**src/rtl/traffic_phase_scheduler.sv**
```systemverilog
// traffic_phase_scheduler
// Timed two-street intersection controller. Green phases run for at least
// MIN_GREEN and at most MAX_GREEN clocks, followed by yellow and all-red
// clearance. A pedestrian walk phase is inserted at the next all-red after a
// request. Lamp, walk and ack outputs are registered, decoded from the
// next state so they line up with the state register.

module traffic_phase_scheduler #(
    parameter int CNT_W      = 8,
    parameter int MIN_GREEN  = 4,
    parameter int MAX_GREEN  = 12,
    parameter int YELLOW_CYC = 2,
    parameter int ALLRED_CYC = 1,
    parameter int WALK_CYC   = 6
) (
    input  logic       clk,
    input  logic       reset_n,
    input  logic       T_A,
    input  logic       T_B,
    input  logic       ped_req,
    output logic       ped_ack,
    output logic       walk,
    output logic [1:0] L_A,
    output logic [1:0] L_B,
    output logic [2:0] phase
);

    typedef enum logic [2:0] {
        A_GREEN   = 3'd0,
        A_YELLOW  = 3'd1,
        ALLRED_AB = 3'd2,
        B_GREEN   = 3'd3,
        B_YELLOW  = 3'd4,
        ALLRED_BA = 3'd5,
        PED_WALK  = 3'd6
    } state_t;

    localparam logic [1:0] LAMP_GREEN  = 2'b00;
    localparam logic [1:0] LAMP_YELLOW = 2'b01;
    localparam logic [1:0] LAMP_RED    = 2'b10;

    // Last counter value of each dwell: a dwell of N clocks ends at cnt == N-1.
    localparam logic [CNT_W-1:0] MIN_LAST    = CNT_W'(MIN_GREEN - 1);
    localparam logic [CNT_W-1:0] MAX_LAST    = CNT_W'(MAX_GREEN - 1);
    localparam logic [CNT_W-1:0] YELLOW_LAST = CNT_W'(YELLOW_CYC - 1);
    localparam logic [CNT_W-1:0] ALLRED_LAST = CNT_W'(ALLRED_CYC - 1);
    localparam logic [CNT_W-1:0] WALK_LAST   = CNT_W'(WALK_CYC - 1);
    localparam logic [CNT_W-1:0] CNT_MAX     = {CNT_W{1'b1}};
    localparam logic [CNT_W-1:0] CNT_ONE     = {{(CNT_W-1){1'b0}}, 1'b1};
    localparam logic [CNT_W-1:0] CNT_ZERO    = {CNT_W{1'b0}};

    // next_dir encoding: 1'b0 = street A, 1'b1 = street B
    localparam logic DIR_A = 1'b0;
    localparam logic DIR_B = 1'b1;

    state_t           state_r;
    state_t           state_nxt_s;
    logic [CNT_W-1:0] cnt_r;
    logic [CNT_W-1:0] cnt_nxt_s;
    logic             ped_pending_r;
    logic             ped_pending_nxt_s;
    logic             next_dir_r;
    logic             next_dir_nxt_s;
    logic             enter_walk_s;
    logic [1:0]       l_a_r;
    logic [1:0]       l_b_r;
    logic [1:0]       l_a_nxt_s;
    logic [1:0]       l_b_nxt_s;
    logic             walk_r;
    logic             walk_nxt_s;
    logic             ped_ack_r;
    logic             ped_ack_nxt_s;

    // Lamp code for one street given its own green and yellow states.
    function automatic logic [1:0] lamp_code(input state_t st,
                                             input state_t green_st,
                                             input state_t yellow_st);
        logic [1:0] code;
        if (st == green_st) begin
            code = LAMP_GREEN;
        end else if (st == yellow_st) begin
            code = LAMP_YELLOW;
        end else begin
            code = LAMP_RED;
        end
        return code;
    endfunction

    // Next-state, dwell counter, pedestrian bookkeeping and output decode.
    always_comb begin
        state_nxt_s    = state_r;
        next_dir_nxt_s = next_dir_r;

        case (state_r)
            A_GREEN: begin
                if ((cnt_r >= MIN_LAST) && (!T_A || (cnt_r >= MAX_LAST))) begin
                    state_nxt_s = A_YELLOW;
                end else begin
                    state_nxt_s = A_GREEN;
                end
            end
            A_YELLOW: begin
                if (cnt_r == YELLOW_LAST) begin
                    state_nxt_s = ALLRED_AB;
                end else begin
                    state_nxt_s = A_YELLOW;
                end
            end
            ALLRED_AB: begin
                if (cnt_r == ALLRED_LAST) begin
                    if (ped_pending_r) begin
                        state_nxt_s    = PED_WALK;
                        next_dir_nxt_s = DIR_B;
                    end else begin
                        state_nxt_s = B_GREEN;
                    end
                end else begin
                    state_nxt_s = ALLRED_AB;
                end
            end
            B_GREEN: begin
                if ((cnt_r >= MIN_LAST) && (!T_B || (cnt_r >= MAX_LAST))) begin
                    state_nxt_s = B_YELLOW;
                end else begin
                    state_nxt_s = B_GREEN;
                end
            end
            B_YELLOW: begin
                if (cnt_r == YELLOW_LAST) begin
                    state_nxt_s = ALLRED_BA;
                end else begin
                    state_nxt_s = B_YELLOW;
                end
            end
            ALLRED_BA: begin
                if (cnt_r == ALLRED_LAST) begin
                    if (ped_pending_r) begin
                        state_nxt_s    = PED_WALK;
                        next_dir_nxt_s = DIR_A;
                    end else begin
                        state_nxt_s = A_GREEN;
                    end
                end else begin
                    state_nxt_s = ALLRED_BA;
                end
            end
            PED_WALK: begin
                // Walk already runs all-red, so go straight to the next green.
                if (cnt_r == WALK_LAST) begin
                    if (next_dir_r == DIR_B) begin
                        state_nxt_s = B_GREEN;
                    end else begin
                        state_nxt_s = A_GREEN;
                    end
                end else begin
                    state_nxt_s = PED_WALK;
                end
            end
            default: begin
                // Illegal code 7 recovers to a known green.
                state_nxt_s = A_GREEN;
            end
        endcase

        // Counter restarts on every state change and saturates otherwise.
        if (state_nxt_s != state_r) begin
            cnt_nxt_s = CNT_ZERO;
        end else if (cnt_r != CNT_MAX) begin
            cnt_nxt_s = cnt_r + CNT_ONE;
        end else begin
            cnt_nxt_s = cnt_r;
        end

        // A request on the walk-entry clock survives and is served next time.
        enter_walk_s = (state_nxt_s == PED_WALK) && (state_r != PED_WALK);
        if (ped_req) begin
            ped_pending_nxt_s = 1'b1;
        end else if (enter_walk_s) begin
            ped_pending_nxt_s = 1'b0;
        end else begin
            ped_pending_nxt_s = ped_pending_r;
        end

        l_a_nxt_s     = lamp_code(state_nxt_s, A_GREEN, A_YELLOW);
        l_b_nxt_s     = lamp_code(state_nxt_s, B_GREEN, B_YELLOW);
        walk_nxt_s    = (state_nxt_s == PED_WALK);
        ped_ack_nxt_s = enter_walk_s;
    end

    // State, counter, pedestrian tracking and registered outputs.
    always_ff @(posedge clk or negedge reset_n) begin
        if (!reset_n) begin
            state_r       <= A_GREEN;
            cnt_r         <= CNT_ZERO;
            ped_pending_r <= 1'b0;
            next_dir_r    <= DIR_B;
            l_a_r         <= LAMP_GREEN;
            l_b_r         <= LAMP_RED;
            walk_r        <= 1'b0;
            ped_ack_r     <= 1'b0;
        end else begin
            state_r       <= state_nxt_s;
            cnt_r         <= cnt_nxt_s;
            ped_pending_r <= ped_pending_nxt_s;
            next_dir_r    <= next_dir_nxt_s;
            l_a_r         <= l_a_nxt_s;
            l_b_r         <= l_b_nxt_s;
            walk_r        <= walk_nxt_s;
            ped_ack_r     <= ped_ack_nxt_s;
        end
    end

    assign L_A     = l_a_r;
    assign L_B     = l_b_r;
    assign walk    = walk_r;
    assign ped_ack = ped_ack_r;
    assign phase   = state_r;

endmodule
```
**config.mk**
```make
export PLATFORM = asap7
export DESIGN_NAME = traffic_phase_scheduler
export DESIGN_NICKNAME = d
export VERILOG_FILES = /design/src/rtl/traffic_phase_scheduler.sv
export SDC_FILE = /design/constraint.sdc
export NUM_CORES = 1
export LEC_CHECK = 0
export ABC_CLOCK_PERIOD_IN_PS = 1330
export BUFFER_PORTS_ARGS = -buffer_cell BUFx2_ASAP7_75t_R
export CORE_MARGIN = 2.5
export CORE_UTILIZATION = 45
export CORNER = WC
export CTS_BUF_LIST = BUFx2_ASAP7_75t_R BUFx4_ASAP7_75t_R BUFx8_ASAP7_75t_R
export DETAILED_ROUTE_END_ITERATION = 10
export PLACE_DENSITY = 0.64
export SYNTH_ARGS = -nofsm -noshare
export SYNTH_HDL_FRONTEND = slang
export SYNTH_SLANG_ARGS = --single-unit
```
**constraint.sdc**
```tcl
# times in ps, capacitances in fF
create_clock -name clk -period 1330 [get_ports clk]
set_clock_uncertainty 10 [all_clocks]
set_input_delay 332.5 -clock clk [delete_from_list [all_inputs] [get_ports clk]]
set_output_delay 332.5 -clock clk [all_outputs]
set_load 5 [all_outputs]
```
**asap7_excerpts/config.mk**
```make
# Some lines of asap7/config.mk
# The design's config.mk overrides what is set with ?=.
export DONT_USE_CELLS          = *x1p*_ASAP7* *xp*_ASAP7*
export DONT_USE_CELLS          += SDF* ICG*
export MIN_ROUTING_LAYER       ?= M2
export MIN_CLK_ROUTING_LAYER   ?= M4
export MAX_ROUTING_LAYER       ?= M7
```
**asap7_excerpts/tech.lef**
```lef
# Some lines of asap7/lef/asap7_tech_1x_201209.lef
LAYER M2
  TYPE ROUTING ;
  DIRECTION HORIZONTAL ;
  WIDTH 0.018 ;
  PITCH 0.045 0.036 ;
END M2
LAYER M3
  TYPE ROUTING ;
  DIRECTION VERTICAL ;
  PITCH 0.036 ;
  WIDTH 0.018 ;
END M3
LAYER M4
  TYPE ROUTING ;
  DIRECTION HORIZONTAL ;
  PITCH 0.048 ;
  WIDTH 0.024 ;
END M4
LAYER M5
  TYPE ROUTING ;
  DIRECTION VERTICAL ;
  PITCH 0.048 ;
  WIDTH 0.024 ;
END M5
LAYER M6
  TYPE ROUTING ;
  DIRECTION HORIZONTAL ;
  PITCH 0.064 ;
  WIDTH 0.032 ;
END M6
LAYER M7
  TYPE ROUTING ;
  DIRECTION VERTICAL ;
  PITCH 0.064 ;
  WIDTH 0.032 ;
  TYPE ROUTING ;
  DIRECTION VERTICAL ;
END M7
# Some lines of asap7/lef/asap7sc7p5t_28_R_1x_220121a.lef
SITE asap7sc7p5t
  CLASS CORE ;
  SIZE 0.054 BY 0.270 ;
END asap7sc7p5t
```
**asap7_excerpts/setRC.tcl**
```tcl
# Some lines of asap7/setRC.tcl
# Resistance in kohm and capacitance in fF, per um of wire. Final timing uses extracted values instead.
set_layer_rc -layer M2 -resistance 4.62311E-02 -capacitance 1.84542E-01
set_layer_rc -layer M3 -resistance 3.63251E-02 -capacitance 1.53955E-01
set_layer_rc -layer M4 -resistance 2.03083E-02 -capacitance 1.89434E-01
set_layer_rc -layer M5 -resistance 1.93005E-02 -capacitance 1.71593E-01
set_layer_rc -layer M6 -resistance 1.18619E-02 -capacitance 1.76146E-01
set_layer_rc -layer M7 -resistance 1.25311E-02 -capacitance 1.47030E-01
set_wire_rc -signal -resistance 3.23151E-02 -capacitance 1.73323E-01
set_wire_rc -clock -resistance 5.13971E-02 -capacitance 1.44549E-01
```
**asap7_excerpts/cells.lib**
```liberty
/* Parts of the Liberty data used for synthesis and timing (excerpt, values as in the source).
   Cells: for some kinds of gate, the type with the most total area after synthesis. It also covers
   part of the worst setup path after synthesis. Delay tables are given for some arcs of that path.
   Of an arc's conditions, only those that set its delay on the path are kept. All files have the
   units and conditions of the first. Other cells, attributes and tables are omitted. */
/* asap7/lib/NLDM/asap7sc7p5t_SEQ_RVT_SS_nldm_220123.lib */
library (asap7sc7p5t_SEQ_RVT_SS_nldm_220123) {
  delay_model : table_lookup;
  capacitive_load_unit (1,ff);
  leakage_power_unit : "1pW";
  time_unit : "1ps";
  voltage_unit : "1V";
  input_threshold_pct_fall : 50;
  input_threshold_pct_rise : 50;
  nom_temperature : 100;
  nom_voltage : 0.63;
  output_threshold_pct_fall : 50;
  output_threshold_pct_rise : 50;
  slew_lower_threshold_pct_fall : 10;
  slew_lower_threshold_pct_rise : 10;
  slew_upper_threshold_pct_fall : 90;
  slew_upper_threshold_pct_rise : 90;
  operating_conditions (PVT_0P63V_100C) {
    process : 1;
    temperature : 100;
    voltage : 0.63;
  }
  cell (DFFASRHQNx1_ASAP7_75t_R) {
    area : 0.37908;
    leakage_power () {
      value : 4004.39;
    }
    pin (QN) {
      direction : output;
      function : "IQN";
      max_capacitance : 46.08;
    }
    pin (CLK) {
      direction : input;
      capacitance : 0.433982;
    }
    pin (D) {
      direction : input;
      capacitance : 0.527811;
    }
    pin (RESETN) {
      direction : input;
      capacitance : 0.704025;
    }
    pin (SETN) {
      direction : input;
      capacitance : 1.02641;
    }
    ff (IQN,IQNN) {
      clear : "!SETN";
      clocked_on : "CLK";
      next_state : "!D";
      preset : "!RESETN";
    }
  }
}
/* asap7/lib/NLDM/asap7sc7p5t_SIMPLE_RVT_SS_nldm_211120.lib.gz */
library (asap7sc7p5t_SIMPLE_RVT_SS_nldm_211120) {
  lu_table_template (delay_template_7x7_x1) {
    variable_1 : input_net_transition;
    variable_2 : total_output_net_capacitance;
  }
  cell (AND2x2_ASAP7_75t_R) {
    area : 0.08748;
    leakage_power () {
      value : 2258.46;
    }
    pin (Y) {
      direction : output;
      function : "(A * B)";
      max_capacitance : 92.16;
    }
    pin (A) {
      direction : input;
      capacitance : 0.447496;
    }
    pin (B) {
      direction : input;
      capacitance : 0.490388;
    }
  }
  cell (MAJx2_ASAP7_75t_R) {
    area : 0.13122;
    pin (Y) {
      direction : output;
      function : "(A * B) + (A * C) + (B * C)";
      max_capacitance : 92.16;
      timing () {
        related_pin : "B";
        timing_sense : positive_unate;
        timing_type : combinational;
        when : "(A * !C)";
        cell_fall (delay_template_7x7_x1) {
          index_1 ("5, 10, 20, 40, 80, 160, 320");
          index_2 ("1.44, 2.88, 5.76, 11.52, 23.04, 46.08, 92.16");
          values ( \
            "43.921, 49.368, 58.2613, 73.5999, 102.261, 158.441, 270.277", \
            "45.0051, 50.4437, 59.3336, 74.6846, 103.337, 159.528, 271.345", \
            "47.5183, 52.9743, 61.8522, 77.1974, 105.86, 162.059, 273.874", \
            "53.4708, 59.0112, 67.9076, 83.2399, 111.846, 168.111, 279.855", \
            "64.5474, 70.1343, 79.0378, 94.4607, 123.116, 179.303, 291.113", \
            "80.3838, 86.2804, 95.6662, 111.516, 140.665, 196.796, 308.564", \
            "101.605, 108.116, 117.802, 134.197, 163.484, 220.198, 332.171" \
          );
        }
      }
    }
    pin (A) {
      direction : input;
      capacitance : 0.55588;
    }
    pin (B) {
      direction : input;
      capacitance : 1.04623;
    }
    pin (C) {
      direction : input;
      capacitance : 0.882621;
    }
  }
  cell (NAND2x1_ASAP7_75t_R) {
    area : 0.08748;
    leakage_power () {
      value : 1019.9;
    }
    pin (Y) {
      direction : output;
      function : "(!A) + (!B)";
      max_capacitance : 46.08;
    }
    pin (A) {
      direction : input;
      capacitance : 0.924899;
    }
    pin (B) {
      direction : input;
      capacitance : 0.924444;
    }
  }
  cell (NAND3x1_ASAP7_75t_R) {
    area : 0.16038;
    pin (Y) {
      direction : output;
      function : "(!A) + (!B) + (!C)";
      max_capacitance : 46.08;
      timing () {
        related_pin : "B";
        timing_sense : negative_unate;
        timing_type : combinational;
        cell_rise (delay_template_7x7_x1) {
          index_1 ("5, 10, 20, 40, 80, 160, 320");
          index_2 ("0.72, 1.44, 2.88, 5.76, 11.52, 23.04, 46.08");
          values ( \
            "17.8856, 22.6981, 32.112, 50.7017, 87.6856, 161.503, 308.995", \
            "19.4659, 24.2594, 33.7513, 52.361, 89.4912, 163.404, 310.882", \
            "22.8095, 27.6863, 37.286, 55.9581, 92.9541, 166.677, 314.229", \
            "29.8894, 35.0387, 44.4757, 63.1964, 100.179, 174.217, 321.617", \
            "40.4237, 47.2895, 58.9992, 77.869, 115.599, 189.073, 336.35", \
            "55.1163, 64.6572, 80.6851, 105.953, 145.408, 219.279, 366.286", \
            "77.0123, 89.8436, 110.815, 145.966, 199.598, 281.312, 428.899" \
          );
        }
      }
    }
    pin (A) {
      direction : input;
      capacitance : 1.2053;
    }
    pin (B) {
      direction : input;
      capacitance : 1.17111;
    }
    pin (C) {
      direction : input;
      capacitance : 1.11928;
    }
  }
}
```
Word-level counts from Yosys, hierarchy flattened
Cells that the tools add are included.

$add $sub $neg: 1. $mul: 0. Divide/modulo/power cells: 0. Magnitude comparators: 2. Equal/unequal tests: 19. Shift operators: 0. Muxes and demuxes: 24. Bitwise logic cells: 0. Reduce and logical (&&, ||, !) cells: 14.

Operator list (number): $pmux W3 S7 (1); $mux W3 (6); $mux W8 (2); $eq A3 B3 Y1 const B (5); $mux W2 (6); $eq A3 B2 Y1 const B (3); $add A8 B1 Y8 const B (1); $eq A8 B1 Y1 const B (1); $eq A8 B3 Y1 const B (1); $ge A8 B2 Y1 const B (1); $ge A8 B4 Y1 const B (1); $logic_not A8 Y1 (1); $mux W1 (8); $ne A2 B2 Y1 const B (4); $ne A8 B8 Y1 const B (1); $eq A3 B1 Y1 const B (2); $logic_not A3 Y1 (2); $reduce_bool A2 Y1 (3); $reduce_and A5 Y1 (1); $logic_and A1 B1 Y1 (3); $ne A3 B3 Y1 (1); $ne A3 B3 Y1 const B (1); $logic_not A1 Y1 (2); $logic_or A1 B1 Y1 (2); $pmux W1 S2 (1).

Flip-flop bits (word level): 19. Latch bits: 0. Bits in writable memories: 0. Memory bits (read-only): 0. Bits of input ports: 5. Word-level logic and storage cells: 68. Memories kept: 0.

Longest topological paths before layout
Depth after elaboration: 9. Gate-level depth with buffers: 8. Gate-level depth less buffers: 6.

Worst setup path before layout
Ideal clock, no wire load.

Path kind: input port to flip-flop. Start: input T_A. End: register cnt_r[4]. Arrival time: 557.2 ps. Path slack: 726.6 ps. Stages on the path: 5. Buffers on the path: 0. Cells stage by stage: MAJx2 AO21x1 NAND3x1 OR4x2 AND4x2.

Cells in the longest elaborated chain, start to end: 7. Elaborated cells on any way between the ends: 8. Classes of those cells: eq/ne (1); mux (3); reduce/logical (4).

Ends and longest elaborated chain: start, declared (RTL line 18) `input logic T_A,`; $logic_not A1 Y1 * (RTL line 96) `if ((cnt_r >= MIN_LAST) && (!T_A || (cnt_r >= MAX_LAST))) begin`; $logic_or A1 B1 Y1 * (RTL line 96); $logic_and A1 B1 Y1 * (RTL line 96); $mux W1 * (RTL line 96); $pmux W3 S7 * (RTL line 94) `case (state_r)`; $ne A3 B3 Y1 * (RTL line 166) `if (state_nxt_s != state_r) begin`; $mux W8 or $reduce_bool A2 Y1 (tied branches); end signal, assigned (RTL line 203) `cnt_r <= cnt_nxt_s;`; end, declared (RTL line 58) `logic [CNT_W-1:0] cnt_r;`.

Every way passes the cells marked *; elsewhere a longest branch is shown, timed or not. A chain may end at the register's enable or synchronous reset.

Final worst setup path
Start: register state_r[0] (netlist: phase[0]). End: output phase[0].

RTL lines: start, declared (RTL line 56) `state_t state_r;`; start signal, assigned (RTL line 202) `state_r <= state_nxt_s;`; end, declared (RTL line 25) `output logic [2:0] phase`.

No word-level cell between the ends.

Cells and area after synthesis, for the excerpt's cell types
Cells by type: DFFASRHQNx1 (number 19, area of all instances 7.203 µm²); NAND2x1 (number 9, area of all instances 0.787 µm²); AND2x2 (number 8, area of all instances 0.700 µm²); NAND3x1 (number 3, area of all instances 0.481 µm²); MAJx2 (number 2, area of all instances 0.262 µm²); types not in the excerpt (32) (number 101, area of all instances 10.483 µm²); all cells (number 142, area of all instances 19.916 µm²).

Slew, load and delay along the worst setup path after synthesis
Ideal clock, no wire load.

Path kind: input port to flip-flop. Arrival at the input port: 332.5 ps.

Arcs: MAJx2 (arc B to Y, edges fall to fall, slew at the input 0.0 ps, fanout 1, output load 0.53 fF, cell delay 39.4 ps, output arrival 371.9 ps); AO21x1 (arc A2 to Y, edges fall to fall, slew at the input 14.5 ps, fanout 1, output load 1.13 fF, cell delay 33.7 ps, output arrival 405.6 ps); NAND3x1 (arc B to Y, edges fall to rise, slew at the input 19.4 ps, fanout 5, output load 4.00 fF, cell delay 44.3 ps, output arrival 449.9 ps); OR4x2 (arc C to Y, edges rise to rise, slew at the input 76.8 ps, fanout 8, output load 4.39 fF, cell delay 55.5 ps, output arrival 505.4 ps); AND4x2 (arc A to Y, edges rise to rise, slew at the input 37.5 ps, fanout 1, output load 0.53 fF, cell delay 51.8 ps, output arrival 557.2 ps).

Arrival time: 557.2 ps. Data required time: 1283.8 ps. Path slack: 726.6 ps.

==> summary.md <==
| Metric | Value |
|---|---|
| Status | `complete, no violations` |
| #FFs+latches synth | `19` |
| RSZ-0062 raised after global routing | `false` |
| Worst skew pair latency | `a little under 70 ps` |
| Overflow left after global routing | `0` |
| Design Area, Final | `about 22 um^2` |
| Final HPWL from detailed placement | `288 um` |
| Starting Density | `0.487` |
| Commonest register cell after synthesis | `DFFASRHQNx1` |
| CP Max Fanout | `12` |
| Worst setup EP type | `primary output` |
| Critical path launch point type | `flop` |
| Cell variety after synth | `37` |
| CTS Buf Count | `3` |
| Internal power | `about 0.000042 W` |
| Setup TNS | `0 ps` |
| Area share of the largest cell type after synthesis | `0.362` |
| Syn Area/Cell | `approximately 0.14 um^2` |
| Antenna diodes | `0` |
| Fin util | `0.537` |
| Power density over cell area | `between 3000 and 4000 nW/um^2` |
| Vias in the first global route | `around 1.2k` |
| Endpoints failing setup | `0` |
| Endpoints failing hold | `0` |
| CTS max path bufs | `2` |
| I/O Buffers | `13` |
| Slowest-stage cell, CP | `DFFASRHQNx1` |
| First drt pass iteration count | `3` |
| Worst-margin pin slew | `165 ps` |
| Die span in x | `11.7 um` |
| Wirelength, routed | `between 300 and 400 um` |
| Combinational Power Share | `0.616` |
| Final Critical Period | `~700 ps` |
| FMAX | `between 1 and 1.5 GHz` |
| Reg clk slew, reported paths | `between 50 and 60 ps` |
| Root buf cell | `BUFx2` |
| Path type of the worst min-delay path | `reg2reg` |
| WS Path Type | `reg2out` |
| Worst-path cell chain | `INVx1 > BUFx2` |
| Max_slew headroom | `0.485` |
| Slowest stage delay, CP | `about 160 ps` |
| Die Y | `~12 um` |
| Flop pwr share | `0.307` |
| Syn Std Cell Area | `between 15 and 20 um^2` |
| Synth Instances | `between 100 and 150` |
| WP data arrival | `between 300 and 400 ps` |
| Post-DR wirelength/cell | `roughly 1.7 um` |
| LEAKAGE | `around 220 nW` |
| Core Box Area | `~40 um^2` |
| Starting DRT DRC Count | `27` |
| I/O pins | `14` |
| Post-synth ARST share | `1.00` |
| Routed Antenna Nets | `0` |
| Sequential cell area | `just over 7 um^2` |
| H-tree Lvls | `1` |
| Area Growth Syn to Fin | `10.4%` |
| CTS tree | `built` |
| Clock sink count | `19` |
| Fin nets | `173` |
| Drt drc | `0` |
| Vias per cell | `around 6.6` |
| CTS Hold Bufs | `0` |
| Row cnt | `23` |
| Final slew viol count | `0` |
| Worst reg-to-reg setup slack | `just under 800 ps` |
| YS warnings | `1` |
| Top cells by area, synth | `DFFASRHQNx1, NAND2x1, AND2x2` |
| Share of layout cells above drive strength 1 | `0.335` |
| Area taken by multi-input logic gates | `10.7 um^2` |
| Placer Congestion | `approximately 0.47` |
| Maximum vdd drop | `about 1300 uV` |
| Die ar. | `around 140 um^2` |
| Leading area contributor after synthesis | `DFFASRHQNx1` |
| Max_cap viols | `0` |
| Fin crit share | `0.526` |
| Post-CTS sizing | `0` |
| Placement Cell Area | `roughly 22 um^2` |
| # fillers | `226` |
| Via count | `1396` |
| Largest net degree at the start of global routing | `20` |
| Top cells by count, synth | `DFFASRHQNx1, INVx1, NAND2x1` |
| GRT Total Usage | `0.0328` |
| First-pass GRT wire length | `approximately 600 um` |
| Post-CTS Setup Bufs | `0` |
| Seq/Total Area, Yosys | `0.362` |
| Worst EP required | `988 ps` |
| Count leader, synth | `DFFASRHQNx1` |
| NetSw | `~0.000037 W` |
| Sw Ratio | `0.471` |
| Clk network pwr share | `0.077` |
cells by family (layout without fill, tap and decap cells):
kind of cell	Yosys count	in the layout	synth area share
and+or+nand+nor	70	70	0.376
buffers and inverters	26	33	0.101
AOI/OAI and AO/OA	22	22	0.130
DFF	19	19	0.362
adders and majority gates	2	2	0.0132
xor gates and xnor gates	2	2	0.0168
other	1	19	0.00220
layout by cell type, fill, tap and decap left out, types with 2 or more instances in the layout:
cell	n
DFFASRHQNx1	19
TIEHIx1	19
BUFx2	16
INVx1	14
NAND2x1	9
AND2x2	8
OR3x1	6
AND4x1	6
AND3x1	6
AND3x2	6
AND4x2	5
AO21x1	5
NOR2x1	5
OR2x2	4
OA211x2	4
INVx2	3
NAND3x1	3
OA21x2	3
AOI21x1	3
NOR3x1	3
MAJx2	2
AND5x1	2
AOI22x1	2
AOI211x1	2
OR4x2	2
OAI21x1	2
OR5x1	2
flip-flops by register name, indices dropped and copies added, names as in the netlist:
name and flops:
walk 1, phase 3, cnt_r 8, ped_pending_r 1
L_B 2, L_A 2, ped_ack 1, next_dir_r 1
per-stage QoR:
stage / power [W] / instances / setup WS, ps / hold WS (ps)
floorplan: 0.0000705 / 160 / 727 / 86.8
global placement: 0.0000733 / 209 / 683 / 94.3
detailed placement: 0.0000738 / 209 / 681 / 93.2
CTS: 0.0000798 / 213 / 629 / 92.6
global route: 0.0000832 / 213 / 613 / 97.9
finish: 0.0000795 / 213 / 630 / 93.5
critical path, delay by kind of cell (launching register included):
kind	cells	cell delay, ps
buffers and inverters	2	127
DFF	1	160
metal layers:
metal	GRT usage	routed length, um
M4	0.00794	24
M6	0	0
M3	0.0654	186
M5	0.0114	13
M2	0.0734	140
M7	0	0
worst paths after layout:
check / end / from / cells after the start
setup / recovery: phase[0] / phase[0] / 2
hold / removal: next_dir_r / next_dir_r / 1
setup reg to reg: cnt_r[4] / cnt_r[3] / 6
hold reg to reg: next_dir_r / next_dir_r / 1
max in group asynchronous: next_dir_r / reset_n / 1
min in group asynchronous: walk / reset_n / 1
final cells by class:
cell class	count	share of cell area
clock inverters	1	0.00265
flip-flops and latches	19	0.328
clock buffers	3	0.00995
inverters	16	0.0332
well taps	46	0.0610
multi-input cells	96	0.485
tie cells	19	0.0378
repair buffers	13	0.0431
power groups by stage:
stage	logic [W]	registers (W)	clock network [W]
after CTS	0.0000492	0.0000243	0.00000636
after floorplan	0.0000501	0.0000204	0
after detailed placement	0.0000491	0.0000247	0
after global placement	0.0000486	0.0000247	0
after global routing	0.0000515	0.0000248	0.00000689
final	0.0000490	0.0000244	0.00000615
Power figures use the tool's default switching activity.
